$ cat src/rtl/digihouse_pkg.sv
// Shared DigiHouse constants, help-call FSM state type and frame byte helper.
package digihouse_pkg;

  localparam logic [7:0] SYNC_BYTE        = 8'hA5;
  localparam logic [7:0] EVT_PANIC        = 8'h01;
  localparam logic [7:0] EVT_PANIC_DANGER = 8'h02;

  typedef enum logic [2:0] {
    ST_IDLE,
    ST_SEND,
    ST_WAIT_ACK,
    ST_DONE,
    ST_FAIL
  } help_state_t;

  // Byte idx of a help-call frame: sync, house, event code, xor checksum.
  function automatic logic [7:0] frame_byte(input logic [1:0] idx,
                                            input logic [7:0] house_id,
                                            input logic [7:0] code);
    case (idx)
      2'd0:    return SYNC_BYTE;
      2'd1:    return house_id;
      2'd2:    return code;
      default: return SYNC_BYTE ^ house_id ^ code;
    endcase
  endfunction

endpackage

$ cat src/rtl/help_call_tx_if.sv
// Controller-side signals of the help-call transmitter.
interface help_call_tx_if;
  logic call_help;
  logic danger_sense;
  logic ack_pulse;
  logic tx;
  logic busy;
  logic call_sent;
  logic call_failed;

  modport master (
    output call_help, danger_sense, ack_pulse,
    input  tx, busy, call_sent, call_failed
  );

  modport slave (
    input  call_help, danger_sense, ack_pulse,
    output tx, busy, call_sent, call_failed
  );
endinterface

$ cat src/rtl/uart_tx_byte.sv
// 8N1 UART byte serialiser; done marks the last stop-bit cycle so a new
// start can be accepted on that same cycle with no idle gap.
module uart_tx_byte #(
  parameter int unsigned CLKS_PER_BIT = 434
) (
  input  logic       clk,
  input  logic       reset_n,
  input  logic       start,
  input  logic [7:0] data_in,
  output logic       busy,
  output logic       done,
  output logic       tx
);

  localparam int unsigned CW = (CLKS_PER_BIT > 1) ? $clog2(CLKS_PER_BIT) : 1;
  localparam logic [CW-1:0] C_LAST = CW'(CLKS_PER_BIT - 1);

  logic [CW-1:0] r_cnt;
  logic [3:0]    r_idx;
  logic [8:0]    r_frame;
  logic          r_busy;
  logic          r_tx;
  logic          w_last;

  assign w_last = r_busy && (r_cnt == C_LAST) && (r_idx == 4'd9);
  assign busy   = r_busy;
  assign done   = w_last;
  assign tx     = r_tx;

  // r_idx 0 is the start bit; r_frame[k] is driven while r_idx == k+1.
  always_ff @(posedge clk) begin
    if (!reset_n) begin
      r_busy  <= 1'b0;
      r_tx    <= 1'b1;
      r_cnt   <= '0;
      r_idx   <= '0;
      r_frame <= '1;
    end else if (start && (!r_busy || w_last)) begin
      r_busy  <= 1'b1;
      r_frame <= {1'b1, data_in};
      r_tx    <= 1'b0;
      r_cnt   <= '0;
      r_idx   <= '0;
    end else if (r_busy) begin
      if (r_cnt == C_LAST) begin
        r_cnt <= '0;
        if (r_idx == 4'd9) begin
          r_busy <= 1'b0;
          r_tx   <= 1'b1;
        end else begin
          r_idx <= r_idx + 4'd1;
          r_tx  <= r_frame[r_idx];
        end
      end else begin
        r_cnt <= r_cnt + CW'(1);
      end
    end
  end

endmodule

$ cat src/rtl/help_call_tx.sv
// Emergency help-call sender: frames A5/house/code/checksum over UART,
// waits for an ack and retries a bounded number of times.
module help_call_tx
  import digihouse_pkg::*;
#(
  parameter int unsigned CLKS_PER_BIT     = 434,
  parameter logic [7:0]  HOUSE_ID         = 8'h01,
  parameter int unsigned ACK_TIMEOUT_CLKS = 50_000_000,
  parameter int unsigned MAX_RETRIES      = 3
) (
  input  logic           clk,
  input  logic           reset_n,
  help_call_tx_if.slave  bus
);

  localparam int unsigned TO_W = (ACK_TIMEOUT_CLKS > 1) ? $clog2(ACK_TIMEOUT_CLKS) : 1;
  localparam int unsigned RT_W = ($clog2(MAX_RETRIES + 1) > 2) ? $clog2(MAX_RETRIES + 1) : 2;
  localparam logic [TO_W-1:0] TO_LAST = TO_W'(ACK_TIMEOUT_CLKS - 1);
  localparam logic [RT_W-1:0] RT_MAX  = RT_W'(MAX_RETRIES);

  help_state_t     r_state, w_state_nxt;
  logic            r_call_d;
  logic            r_armed;
  logic [7:0]      r_code, w_code_nxt;
  logic [1:0]      r_byte_idx, w_byte_idx_nxt;
  logic [RT_W-1:0] r_retry, w_retry_nxt;
  logic [TO_W-1:0] r_to, w_to_nxt;
  logic            r_drop, w_drop_nxt;

  logic            w_trigger;
  logic            w_start;
  logic [7:0]      w_data;
  logic            w_uart_busy;
  logic            w_uart_done;
  logic            w_uart_tx;

  // r_armed blocks a level already high at reset release from counting as an edge.
  assign w_trigger = bus.call_help && !r_call_d && r_armed && !w_uart_busy;

  always_ff @(posedge clk) begin
    if (!reset_n) begin
      r_state    <= ST_IDLE;
      r_call_d   <= 1'b0;
      r_armed    <= 1'b0;
      r_code     <= '0;
      r_byte_idx <= '0;
      r_retry    <= '0;
      r_to       <= '0;
      r_drop     <= 1'b0;
    end else begin
      r_state    <= w_state_nxt;
      r_call_d   <= bus.call_help;
      r_armed    <= r_armed | ~bus.call_help;
      r_code     <= w_code_nxt;
      r_byte_idx <= w_byte_idx_nxt;
      r_retry    <= w_retry_nxt;
      r_to       <= w_to_nxt;
      r_drop     <= w_drop_nxt;
    end
  end

  always_comb begin
    w_state_nxt    = r_state;
    w_start        = 1'b0;
    w_code_nxt     = r_code;
    w_byte_idx_nxt = r_byte_idx;
    w_retry_nxt    = r_retry;
    w_to_nxt       = r_to;
    w_drop_nxt     = r_drop;
    unique case (r_state)
      ST_IDLE: begin
        w_retry_nxt    = '0;
        w_to_nxt       = '0;
        w_byte_idx_nxt = '0;
        w_drop_nxt     = 1'b0;
        if (w_trigger) begin
          w_state_nxt = ST_SEND;
          w_start     = 1'b1;
          w_code_nxt  = bus.danger_sense ? EVT_PANIC_DANGER : EVT_PANIC;
        end
      end
      ST_SEND: begin
        // A cancel seen mid-frame is remembered so the frame still completes.
        if (!bus.call_help) w_drop_nxt = 1'b1;
        if (w_uart_done) begin
          if (r_byte_idx == 2'd3) begin
            w_to_nxt    = '0;
            w_state_nxt = (r_drop || !bus.call_help) ? ST_IDLE : ST_WAIT_ACK;
          end else begin
            w_byte_idx_nxt = r_byte_idx + 2'd1;
            w_start        = 1'b1;
          end
        end
      end
      ST_WAIT_ACK: begin
        if (!bus.call_help) begin
          w_state_nxt = ST_IDLE;
        end else if (bus.ack_pulse) begin
          w_state_nxt = ST_DONE;
        end else if (r_to == TO_LAST) begin
          if (r_retry < RT_MAX) begin
            w_retry_nxt    = r_retry + RT_W'(1);
            w_byte_idx_nxt = '0;
            w_start        = 1'b1;
            w_state_nxt    = ST_SEND;
          end else begin
            w_state_nxt = ST_FAIL;
          end
        end else begin
          w_to_nxt = r_to + TO_W'(1);
        end
      end
      ST_DONE, ST_FAIL: begin
        if (!bus.call_help) w_state_nxt = ST_IDLE;
      end
      default: w_state_nxt = ST_IDLE;
    endcase
    w_data = frame_byte(w_byte_idx_nxt, HOUSE_ID, w_code_nxt);
  end

  uart_tx_byte #(
    .CLKS_PER_BIT(CLKS_PER_BIT)
  ) u_uart (
    .clk    (clk),
    .reset_n(reset_n),
    .start  (w_start),
    .data_in(w_data),
    .busy   (w_uart_busy),
    .done   (w_uart_done),
    .tx     (w_uart_tx)
  );

  assign bus.tx          = w_uart_tx;
  assign bus.busy        = (r_state != ST_IDLE);
  assign bus.call_sent   = (r_state == ST_DONE) && bus.call_help;
  assign bus.call_failed = (r_state == ST_FAIL) && bus.call_help;

endmodule
$ cat src/flat_wrapper.sv
// flat-port wrapper written by rule: the top's interface ports become plain ports
module help_call_tx_flat import digihouse_pkg::*;
#(
  parameter int unsigned CLKS_PER_BIT     = 434,
  parameter logic [7:0]  HOUSE_ID         = 8'h01,
  parameter int unsigned ACK_TIMEOUT_CLKS = 50_000_000,
  parameter int unsigned MAX_RETRIES      = 3
)
  (clk, reset_n, bus_call_help, bus_danger_sense, bus_ack_pulse, bus_tx, bus_busy, bus_call_sent, bus_call_failed);
  help_call_tx_if bus_i ();
  input  logic clk;
  input  logic reset_n;
  input wire logic [$bits(bus_i.call_help)-1:0] bus_call_help;
  input wire logic [$bits(bus_i.danger_sense)-1:0] bus_danger_sense;
  input wire logic [$bits(bus_i.ack_pulse)-1:0] bus_ack_pulse;
  output wire logic [$bits(bus_i.tx)-1:0] bus_tx;
  output wire logic [$bits(bus_i.busy)-1:0] bus_busy;
  output wire logic [$bits(bus_i.call_sent)-1:0] bus_call_sent;
  output wire logic [$bits(bus_i.call_failed)-1:0] bus_call_failed;
  assign bus_i.call_help = bus_call_help;
  assign bus_i.danger_sense = bus_danger_sense;
  assign bus_i.ack_pulse = bus_ack_pulse;
  assign bus_tx = bus_i.tx;
  assign bus_busy = bus_i.busy;
  assign bus_call_sent = bus_i.call_sent;
  assign bus_call_failed = bus_i.call_failed;
  help_call_tx #(.CLKS_PER_BIT(CLKS_PER_BIT), .HOUSE_ID(HOUSE_ID), .ACK_TIMEOUT_CLKS(ACK_TIMEOUT_CLKS), .MAX_RETRIES(MAX_RETRIES)) u_core (.clk(clk), .reset_n(reset_n), .bus(bus_i));
endmodule
$ cat config.mk
export PLATFORM = asap7
export DESIGN_NAME = help_call_tx_flat
export DESIGN_NICKNAME = d
export VERILOG_FILES = /design/src/rtl/digihouse_pkg.sv /design/src/rtl/help_call_tx_if.sv /design/src/rtl/uart_tx_byte.sv /design/src/rtl/help_call_tx.sv /design/src/flat_wrapper.sv
export SDC_FILE = /design/constraint.sdc
export NUM_CORES = 1
export LEC_CHECK = 0
export BUFFER_PORTS_ARGS = -buffer_cell BUFx4_ASAP7_75t_R
export CAP_MARGIN = 30
export CORE_UTILIZATION = 28
export CORNER = TC
export DETAILED_ROUTE_END_ITERATION = 16
export PLACE_DENSITY_LB_ADDON = 0.25
export RECOVER_POWER = 25
export SYNTH_ARGS = -nofsm -noshare
export SYNTH_HDL_FRONTEND = slang
export SYNTH_SLANG_ARGS = --single-unit
$ cat constraint.sdc
# times in ps, capacitances in fF
create_clock -name clk -period 370 [get_ports clk]
set_input_delay 55.5 -clock clk [delete_from_list [all_inputs] [get_ports clk]]
set_output_delay 55.5 -clock clk [all_outputs]
set_load 5 [all_outputs]
==> results of run 1 <==
-- report_power, final --
group | total (mW) | switching (mW) | internal [mW]
sequential | 0.224 | 0.00521 | 0.219
clock | 0.222 | 0.0855 | 0.137
combinational | 0.0755 | 0.0478 | 0.0277
total | 0.522 | 0.138 | 0.383
-- worst register-to-register path, stage delays in order (launching register included) --
cell and delay (ps):
DFFHQNx1 71, OR4x1 50, OR5x1 48, OR5x1 46
OA211x2 43, BUFx3 32, AO21x1 29, OA211x2 35
-- cell type report --
class	instances	area, um^2
Clock buffer	14	2.46
Fill cell	909	136
Clock inverter	2	0.175
Sequential cell	67	19.5
Inverter	51	2.23
Timing Repair Buffer	29	2.55
Tap cell	104	3.03
Multi-Input combinational cell	313	33.0
-- routing by layer --
metal  global-route usage, %  share of wire [%]  vias to the layer above  wire, um
M1                         -                  -                     1652         -
M6                         0                  0                        0         0
M4                      1.75                5.5                       21        63
M3                      11.1                 50                      167       574
M7                         0                  0                        -         0
M2                      12.3                 42                     2251       481
M5                      1.57                2.4                        0        27
-- final timing paths --
| kind | startpoint | to | slack, ps | cells after the start |
|---|---|---|---|---|
| max | u_core.r_to[13] | u_core.r_to[11] | 11 | 7 |
| min | bus_call_help | u_core.r_armed | 12 | 2 |
| max reg2reg | u_core.r_to[13] | u_core.r_to[11] | 11 | 7 |
| min reg2reg | u_core.r_armed | u_core.r_armed | 53 | 1 |
-- flip-flops by register name (all words and copies together), names as in the netlist --
register               count
u_core.r_call_d            1
u_core.r_byte_idx          2
u_core.r_to               26
u_core.u_uart.tx           1
u_core.r_code              8
u_core.u_uart.r_idx        4
u_core.u_uart.r_frame      8
u_core.r_armed             1
u_core.u_uart.busy         1
u_core.r_state             3
u_core.r_drop              1
u_core.u_uart.r_cnt        9
u_core.r_retry             2
-- kinds of logic (layout without fill, tap and decap cells) --
group / Yosys count / count (layout) / share of synthesized area [%]
compound gates: 89 / 89 / 20.4
xor+xnor: 3 / 3 / 0.849
buf+inv: 72 / 96 / 7.21
flops: 67 / 67 / 34.5
simple gates: 221 / 221 / 37.0
-- synth_stat cells --
cell type	instances	area (um^2)
AND2x2	21	1.84
AND3x1	20	1.75
AND3x2	3	0.306
AND4x1	16	1.63
AND5x1	12	1.40
AO21x1	23	2.01
AO31x2	7	1.63
AOI211x1	6	1.05
AOI21x1	6	0.700
BUFx12f	1	0.262
BUFx2	15	1.09
BUFx3	4	0.350
BUFx6f	1	0.146
DFFHQNx1	67	19.5
INVx1	51	2.23
NAND2x1	32	2.80
NAND2x2	1	0.146
NAND3x1	1	0.160
NOR2x1	30	2.62
NOR3x1	4	0.642
OA211x2	17	1.98
OA21x2	16	1.63
OA31x2	9	1.97
OAI21x1	5	0.583
OR2x2	19	1.66
OR3x1	35	3.06
OR4x1	13	1.33
OR5x1	14	1.63
XNOR2x2	1	0.160
XOR2x2	2	0.321
==> summary.txt, run 1 <==
Final layout
  – Fin area: 63.0 um^2
  – Share of cells above drive strength 1: 29.6%
  – Commonest non-fill, non-tap cell in the layout: DFFHQNx1
  – Most frequent cells in the layout: 67 x DFFHQNx1, 51 x INVx1, 35 x OR3x1
  – Non-filler cells in the finished layout: 580
  – Nets: 476
  – Area grow syn2layout: 11.2%
  – Fin util: 31.7%
  – Number of antenna diodes: 0

STA
  – Fraction of the cycle the final worst path needs: 97.1%
  – Clock skew: 4.64 ps
  – Slew of the pin with the lowest slew margin: 105 ps
  – Final worst setup slack: 10.7 ps
  – Max-Slew Margin vs Limit: 67.1%
  – Post-layout min period: ~360 ps
  – WHS: 12.2 ps
  – # setup viols final: 0
  – F_max: 2.78 GHz
  – Final hold violation count: 0
  – Setup TNS: 0 ps
  – Max Slew Vio Count: 0
  – RSZ-0062 raised after global routing: no

Clock network
  – H-tree levels: 3
  – Clk Latency, worst-skew pair: 65 ps
  – CTS tree: built
  – Post-cts sizing count: 0
  – CTS max path bufs: 2
  – CTS root buf: BUFx4
  – Total CTS buffers: 9
  – Clk sinks: 67
  – Post-CTS Setup Repair Bufs: 0
  – Hold-fix buffer count after cts: 0
  – Clk slew on worst S/H paths: 25 ps

Outcome
  – Status: finished, final reports clean

Drt
  – Vias post-DR: 4,091
  – Vias/cell: about 7.1
  – DR WL/cell: between 1.5 and 2 um
  – ANT nets after route: 0
  – DRT iter0 DRCs: 86
  – Pre-antenna DRT Iters: 4
  – Drt drc: 0
  – DRT Wirelength: 1150 um

Worst hold path
  – Worst hold path class: in2reg

Floorplanning
  – # IOs: 9
  – Initial core utilization: 28.5%
  – Die width: 16.2 um
  – Die H: 16.2 um
  – DIE AREA: 263 um^2
  – Std-Cell Rows: 52
  – Core area: 199 um^2

Power and ir drop
  – Worst VDD drop: approximately 2.9 mV
  – Power Density: a little over 8000 mW/mm^2
  – Pwr Total: 522 uW
  – Static Leak: 57.6 nW

Synthesis
  – Syn Inst Count: 452
  – Register area share after synthesis: 34.5%
  – Syn avg cell area: 0.125 um^2
  – Mapped cell area: ~57 um^2
  – Ys Warns: 1
  – Netlist cell types: 30
  – Synth Register Bits: 67
  – Post-Syn Nets: between 400 and 500

Worst setup path
  – CP max stage cell: DFFHQNx1
  – Crit-path leading delay family: simple AND/OR/NAND/NOR gates
  – Arrival @ worst endpoint: 419 ps
  – Max incr delay on CP: 71 ps
  – Crit path capture type: flop
  – Crit Path Max Fanout: 11
  – Crit start category: flop
  – Cell breakdown of the critical path: OR4x1, OR5x1, OR5x1, OA211x2, BUFx3, AO21x1, OA211x2
  – WP buf/inv: 1
  – CP Class: reg2reg
  – Worst Path Required: 430 ps

GRT
  – Gr ovfl total: 0
  – Number of global-route vias before repair: approximately 3,800
  – First-pass GRT wire length: between 1500 and 2000 um
  – Largest net degree at the start of global routing: 25
  – All-Layer GR Usage: roughly 5.5%

Place
  – Place WS: between 15 and 20 ps
  – Placement Cell Area: 60.5 um^2
  – Placed cells: around 560
  – Routability-driven placement congestion ratio: 0.539
  – IO Port Bufs: 8
  – Detailed placer's ending HPWL: 844 um

Flow run
  – Max-cap viol count: 0
(Power assumes the default switching activity.)
==> inputs of run 2 (changes only) <==
MAX_ROUTING_LAYER = M5   (was not set)
clock period = 440 ps   (was 370 ps; I/O delays follow)
==> run 2 against run 1 <==
Sequential share of layout area increased by 0.98 points. Setup slack improved by 43 ps. Combinational power decreased by 22%. Power decreased by 23%. Cell area decreased by 3.1%. Largest power group unchanged. Via count decreased by 2.8%. Clock skew decreased by 0.26 ps. Routed wire length decreased by 3.5%. Hold slack improved by 9.9 ps. Sequential cell count unchanged.
==> summary.txt, run 2 (synthesis gave the netlist of run 1 again) <==
Outcome
  – Status: finished, final reports clean

Place
  – Detailed placer's ending HPWL: 806 um (-4.5%)
  – Place WS: 62.1 ps (+43.1 ps)
  – Routability-driven placement congestion ratio: 0.582 (+7.8%)
  – Placed cells: 548 (-2.8%)
  – IO Port Bufs: 8 (unchanged)
  – Placement Cell Area: 59.1 um^2 (-2.3%)

GRT
  – All-Layer GR Usage: 6.89% (+1.4 points)
  – Number of global-route vias before repair: 3,704 (-2.7%)
  – Largest net degree at the start of global routing: 25 (unchanged)
  – First-pass GRT wire length: 1800 um (-3.7%)
  – Gr ovfl total: 0 (unchanged)

Floorplanning
  – Die H: 16.2 um (unchanged)
  – DIE AREA: 263 um^2 (unchanged)
  – Initial core utilization: 28.5% (unchanged)
  – Std-Cell Rows: 52 (unchanged)
  – Core area: 199 um^2 (unchanged)
  – Die width: 16.2 um (unchanged)
  – # IOs: 9 (unchanged)

STA
  – RSZ-0062 raised after global routing: no
  – Final worst setup slack: 53.9 ps (+43.3 ps)
  – Post-layout min period: 386 ps (+26.7 ps)
  – Max Slew Vio Count: 0 (unchanged)
  – F_max: 2.59 GHz (-6.9%)
  – Slew of the pin with the lowest slew margin: 159 ps (+53.6 ps)
  – Setup TNS: 0 ps (unchanged)
  – WHS: 22.0 ps (+9.88 ps)
  – Clock skew: 4.38 ps (-0.264 ps)
  – Fraction of the cycle the final worst path needs: 87.7% (-9.4 points)
  – Max-Slew Margin vs Limit: 50.4% (-17 points)
  – # setup viols final: 0 (unchanged)
  – Final hold violation count: 0 (unchanged)

Clock network
  – Clk Latency, worst-skew pair: 66 ps (about the same)
  – CTS tree: built
  – Total CTS buffers: 9 (unchanged)
  – CTS max path bufs: 2 (unchanged)
  – Clk slew on worst S/H paths: 25 ps (about the same)
  – Post-CTS Setup Repair Bufs: 0 (unchanged)
  – Post-cts sizing count: 0 (unchanged)
  – H-tree levels: 3 (unchanged)
  – Clk sinks: 67 (unchanged)
  – Hold-fix buffer count after cts: 0 (unchanged)
  – CTS root buf: BUFx4

Power and ir drop
  – Power Density: 6540 mW/mm^2 (-21%)
  – Worst VDD drop: 1.70 mV (-41%)
  – Sw power: 120 uW (-14%)
  – Reg power frac: 47.3% (+4.3 points)
  – Internal Power: 280 uW (-27%)
  – Pwr Total: 400 uW (-23%)
  – Static Leak: 53.8 nW (-6.6%)
  – Combinational share of power: 14.8% (+0.3 points)
  – Sw frac: 29.9% (+3.4 points)
  – Clock power share: 38.0% (-4.5 points)

Worst setup path
  – Arrival @ worst endpoint: 445 ps (+26 ps)
  – Max incr delay on CP: 72 ps (+2 ps)
  – Cell breakdown of the critical path: OR4x1, OR5x1, OR5x1, OA211x2, BUFx3, AO21x1, OA211x2
  – CP Class: reg2reg
  – CP max stage cell: DFFHQNx1
  – Worst R2R Setup Slack: 54 ps (+43 ps)
  – Crit-path leading delay family: simple AND/OR/NAND/NOR gates
  – WP buf/inv: 1 (unchanged)
  – Cell depth of the worst setup path: 7 (unchanged)
  – Crit Path Max Fanout: 17 (+6)
  – Crit path capture type: flop
  – R2r startpoint: u_core.r_to[14]
  – Worst Path Required: 499 ps (+70 ps)
  – Crit start category: flop
  – RR Endpoint: u_core.r_to[3]
  – Reg2reg path depth: 7 (unchanged)

Drt
  – Drt drc: 0 (unchanged)
  – DRT Wirelength: 1110 um (-3.5%)
  – DR WL/cell: 1.96 um (-0.75%)
  – Vias post-DR: 3,976 (-2.8%)
  – Vias/cell: 7.05 (about the same)
  – Pre-antenna DRT Iters: 3 (-1)
  – ANT nets after route: 0 (unchanged)
  – DRT iter0 DRCs: 72 (-16%)

Worst hold path
  – Min-delay src: bus_call_help
  – Worst hold endpoint: u_core.r_armed
  – Hold depth: 2 (unchanged)
  – Worst hold path class: in2reg

Final layout
  – Top reg by flops: u_core.r_to
  – Area grow syn2layout: 7.85%
  – Non-filler cells in the finished layout: 564 (-2.8%)
  – Fin util: 30.8% (-0.97 points)
  – Share of cells above drive strength 1: 27.2% (-2.4 points)
  – Nets: 460 (-3.4%)
  – # fillers: 909 (unchanged)
  – Number of antenna diodes: 0 (unchanged)
  – Regs by FF count: u_core.r_to (26), u_core.u_uart.r_cnt (9)
  – Commonest non-fill, non-tap cell in the layout: DFFHQNx1
  – Max FFs per register: 26 (unchanged)
  – Most frequent cells in the layout: 67 x DFFHQNx1, 51 x INVx1, 35 x OR3x1
  – Fin area: 61.1 um^2 (-3.1%)

Flow run
  – Max-cap viol count: 0 (unchanged)
[run 2: worst reg2reg max path: stages (launching register included)]
cell and delay, ps:
DFFHQNx1 72, OR4x1 51, OR5x1 48, OR5x1 46
OA211x2 63, BUFx3 44, AO21x1 24, OA211x2 34
[run 2: worst max path at each step]
| stage | startpoint | end | slack (ps) |
|---|---|---|---|
| floorplan | u_core.r_to[14] | u_core.r_to[1] | 94 |
| global placement | u_core.r_to[14] | u_core.r_to[3] | 64 |
| detailed placement | u_core.r_to[14] | u_core.r_to[3] | 62 |
| CTS | u_core.r_to[14] | u_core.r_to[3] | 55 |
| global route | u_core.u_uart.r_cnt[4] | u_core.r_to[18] | 44 |
| finish | u_core.r_to[14] | u_core.r_to[3] | 54 |
[run 2: power by group through the flow]
stage	registers (mW)	logic (mW)	clock network (mW)
floorplan	0.194	0.0598	0
global placement	0.197	0.0595	0
detailed placement	0.197	0.0594	0
CTS	0.189	0.0597	0.153
global route	0.189	0.0621	0.160
finish	0.189	0.0590	0.152
[run 2: routing by layer]
layer  GRT usage (%)  wire, um
M7                 -         0
M6                 -         0
M5              1.58        25
M4              1.66        60
M3              10.5       550
M2              12.0       471
[run 2: final cells by class]
class	count	area, um^2	share of cell area [%]
inverters	51	2.23	3.65
clock inverters	5	0.496	0.811
repair buffers	13	1.21	1.98
well taps	104	3.03	4.96
flip-flops and latches	67	19.5	32.0
multi-input cells	313	33.0	54.1
clock buffers	11	1.56	2.55
==> inputs of run 3 (changes only) <==
CELL_PAD_IN_SITES_DETAIL_PLACEMENT = 2   (was not set)
CELL_PAD_IN_SITES_GLOBAL_PLACEMENT = 2   (was not set)
==> run 3 against run 2 <==
Combinational power is 3% higher. Via count rose by 2.0%. Clock-buffer cell count is 1 higher. Critical path type unchanged. Register-to-register slack is essentially flat. Critical endpoint is now u_core.r_to[6]. Hold slack improved by 3.2 ps. Fmax about the same.
==> summary.txt, run 3 (synthesis gave the netlist of run 1 again) <==
Outcome
  – Status: finished, final reports clean

STA
  – Final hold violation count: 0 (unchanged)
  – RSZ-0062 raised after global routing: no
  – Max Slew Vio Count: 0 (unchanged)
  – Slew of the pin with the lowest slew margin: 106 ps (-53.2 ps)
  – Post-layout min period: 386 ps (+0.132 ps)
  – # setup viols final: 0 (unchanged)
  – Setup TNS: 0 ps (unchanged)
  – Max-Slew Margin vs Limit: 67.0% (+17 points)
  – WHS: 25.2 ps (+3.15 ps)
  – Clock skew: 4.28 ps (-0.0953 ps)
  – F_max: 2.59 GHz (about the same)
  – Fraction of the cycle the final worst path needs: 87.8% (about the same)

Worst setup path
  – Crit start category: flop
  – Worst R2R Setup Slack: 54 ps (about the same)
  – CP Class: reg2reg
  – Cell breakdown of the critical path: OR4x1, OR5x1, OR5x1, OA211x2, BUFx3, AO21x1, OA211x2
  – Crit path capture type: flop
  – CP Launch Point: u_core.r_to[14]
  – R2r startpoint: u_core.r_to[14]
  – Worst Path Required: 499 ps (about the same)
  – Reg2reg path depth: 7 (unchanged)
  – CP max stage cell: DFFHQNx1
  – RR Endpoint: u_core.r_to[6]
  – Crit Path Max Fanout: 16 (-1)
  – Setup crit end: u_core.r_to[6]
  – Arrival @ worst endpoint: 445 ps (about the same)
  – Max incr delay on CP: 72 ps (about the same)

Final layout
  – Fin util: 30.9% (+0.13 points)
  – Number of antenna diodes: 0 (unchanged)
  – Area grow syn2layout: 8.31%
  – FF+latch area: 19.5 um^2 (unchanged)
  – Commonest non-fill, non-tap cell in the layout: DFFHQNx1
  – Most frequent cells in the layout: 67 x DFFHQNx1, 51 x INVx1, 35 x OR3x1
  – Share of cells above drive strength 1: 27.8% (+0.63 points)
  – Top reg by flops: u_core.r_to
  – Fin area: 61.4 um^2 (+0.43%)
  – Nets: 464 (+0.87%)
  – Regs by FF count: u_core.r_to (26), u_core.u_uart.r_cnt (9)
  – Max FFs per register: 26 (unchanged)
  – # fillers: 1,074 (+18%)
  – Multi-input logic area: 33.0 um^2 (unchanged)

Floorplanning
  – # IOs: 9 (unchanged)
  – Initial core utilization: 28.5% (unchanged)
  – DIE AREA: 263 um^2 (unchanged)
  – Std-Cell Rows: 52 (unchanged)
  – Core area: 199 um^2 (unchanged)
  – Die width: 16.2 um (unchanged)
  – Die H: 16.2 um (unchanged)

Power and ir drop
  – Sw power: 116 uW (-2.7%)
  – Reg power frac: 47.6% (+0.3 points)
  – Internal Power: 281 uW (+0.24%)
  – Clock power share: 37.1% (-0.9 points)
  – Worst VDD drop: 2.02 mV (+19%)
  – Combinational share of power: 15.2% (+0.4 points)
  – Static Leak: 54.4 nW (+1.1%)
  – Pwr Total: 397 uW (-0.64%)
  – Power Density: 6470 mW/mm^2 (-1.1%)
  – Sw frac: 29.3% (-0.62 points)

Worst hold path
  – Worst hold path class: in2reg

Place
  – Placement Cell Area: 59.4 um^2 (+0.59%)
  – Detailed placer's ending HPWL: 967 um (+20%)
  – IO Port Bufs: 8 (unchanged)
  – Routability-driven placement congestion ratio: 0.594 (+2.1%)

Drt
  – DR WL/cell: 2.28 um (+16%)
  – M4 wire len: 40 um (-33%)
  – Vias/cell: 7.14 (+1.3%)
  – DRT Wirelength: 1300 um (+17%)
  – ANT nets after route: 0 (unchanged)
  – Wl on M2: 622 um (+32%)
  – Pre-antenna DRT Iters: 4 (+1)
  – Drt drc: 0 (unchanged)
  – M3 WL: 606 um (+10%)
  – Vias post-DR: 4,055 (+2.0%)
  – DRT iter0 DRCs: 77 (+6.9%)

GRT
  – All-Layer GR Usage: 8.07% (+1.2 points)
  – Largest net degree at the start of global routing: 19 (-24%)
  – Gr ovfl total: 0 (unchanged)
  – Number of global-route vias before repair: 4,075 (+10%)
  – First-pass GRT wire length: 2080 um (+16%)

Clock network
  – Post-cts sizing count: 0 (unchanged)
  – Clk sinks: 67 (unchanged)
  – Clk slew on worst S/H paths: 24 ps (about the same)
  – H-tree levels: 3 (unchanged)
  – CTS max path bufs: 2 (unchanged)
  – Clk Latency, worst-skew pair: 64 ps (-2 ps)
  – Hold-fix buffer count after cts: 0 (unchanged)
  – Total CTS buffers: 9 (unchanged)
  – Post-CTS Setup Repair Bufs: 0 (unchanged)
  – CTS root buf: BUFx4
  – CTS tree: built

Flow run
  – Max-cap viol count: 0 (unchanged)
-- run 3: worst min path at each step --
stage,start,end,cells after the start
6_report,bus_call_help,u_core.r_armed,2
5_1_grt,bus_call_help,u_core.r_armed,2
4_1_cts,bus_call_help,u_core.r_armed,2
3_5_place_dp,u_core.r_armed,u_core.r_armed,1
3_3_place_gp,u_core.r_armed,u_core.r_armed,1
2_1_floorplan,u_core.r_armed,u_core.r_armed,1
-- run 3: power groups by stage --
stage	clock network [mW]	logic, mW	registers [mW]
6_report	0.147	0.0606	0.189
5_1_grt	0.156	0.0639	0.189
4_1_cts	0.151	0.0615	0.189
3_5_place_dp	0	0.0612	0.197
3_3_place_gp	0	0.0611	0.197
2_1_floorplan	0	0.0598	0.194
-- run 3: worst max-delay path, delay by kind of cell (launching register included) --
| kind | cells | cell delay [ps] |
|---|---|---|
| simple gates | 3 | 143 |
| compound gates | 3 | 120 |
| flops | 1 | 72 |
| buf+inv | 1 | 41 |
-- run 3: final cells by class --
class,count,area share (%)
clock buffers,12,2.66
repair buffers,17,2.52
flip-flops and latches,67,31.8
well taps,104,4.94
inverters,51,3.64
clock inverters,4,0.570
multi-input cells,313,53.8
-- run 3: through the flow --
step,cells,setup WS (ps)
floorplan,452,94.0
global placement,552,61.7
detailed placement,552,58.3
CTS,568,53.5
global route,568,44.1
finish,568,53.8
-- run 3: per-layer routing --
metal / track usage, % / part of all wire (%)
M4: 1.18 / 3.1
M3: 11.7 / 47
M7: - / 0
M2: 15.4 / 48
M6: - / 0
M5: 2.05 / 2.0
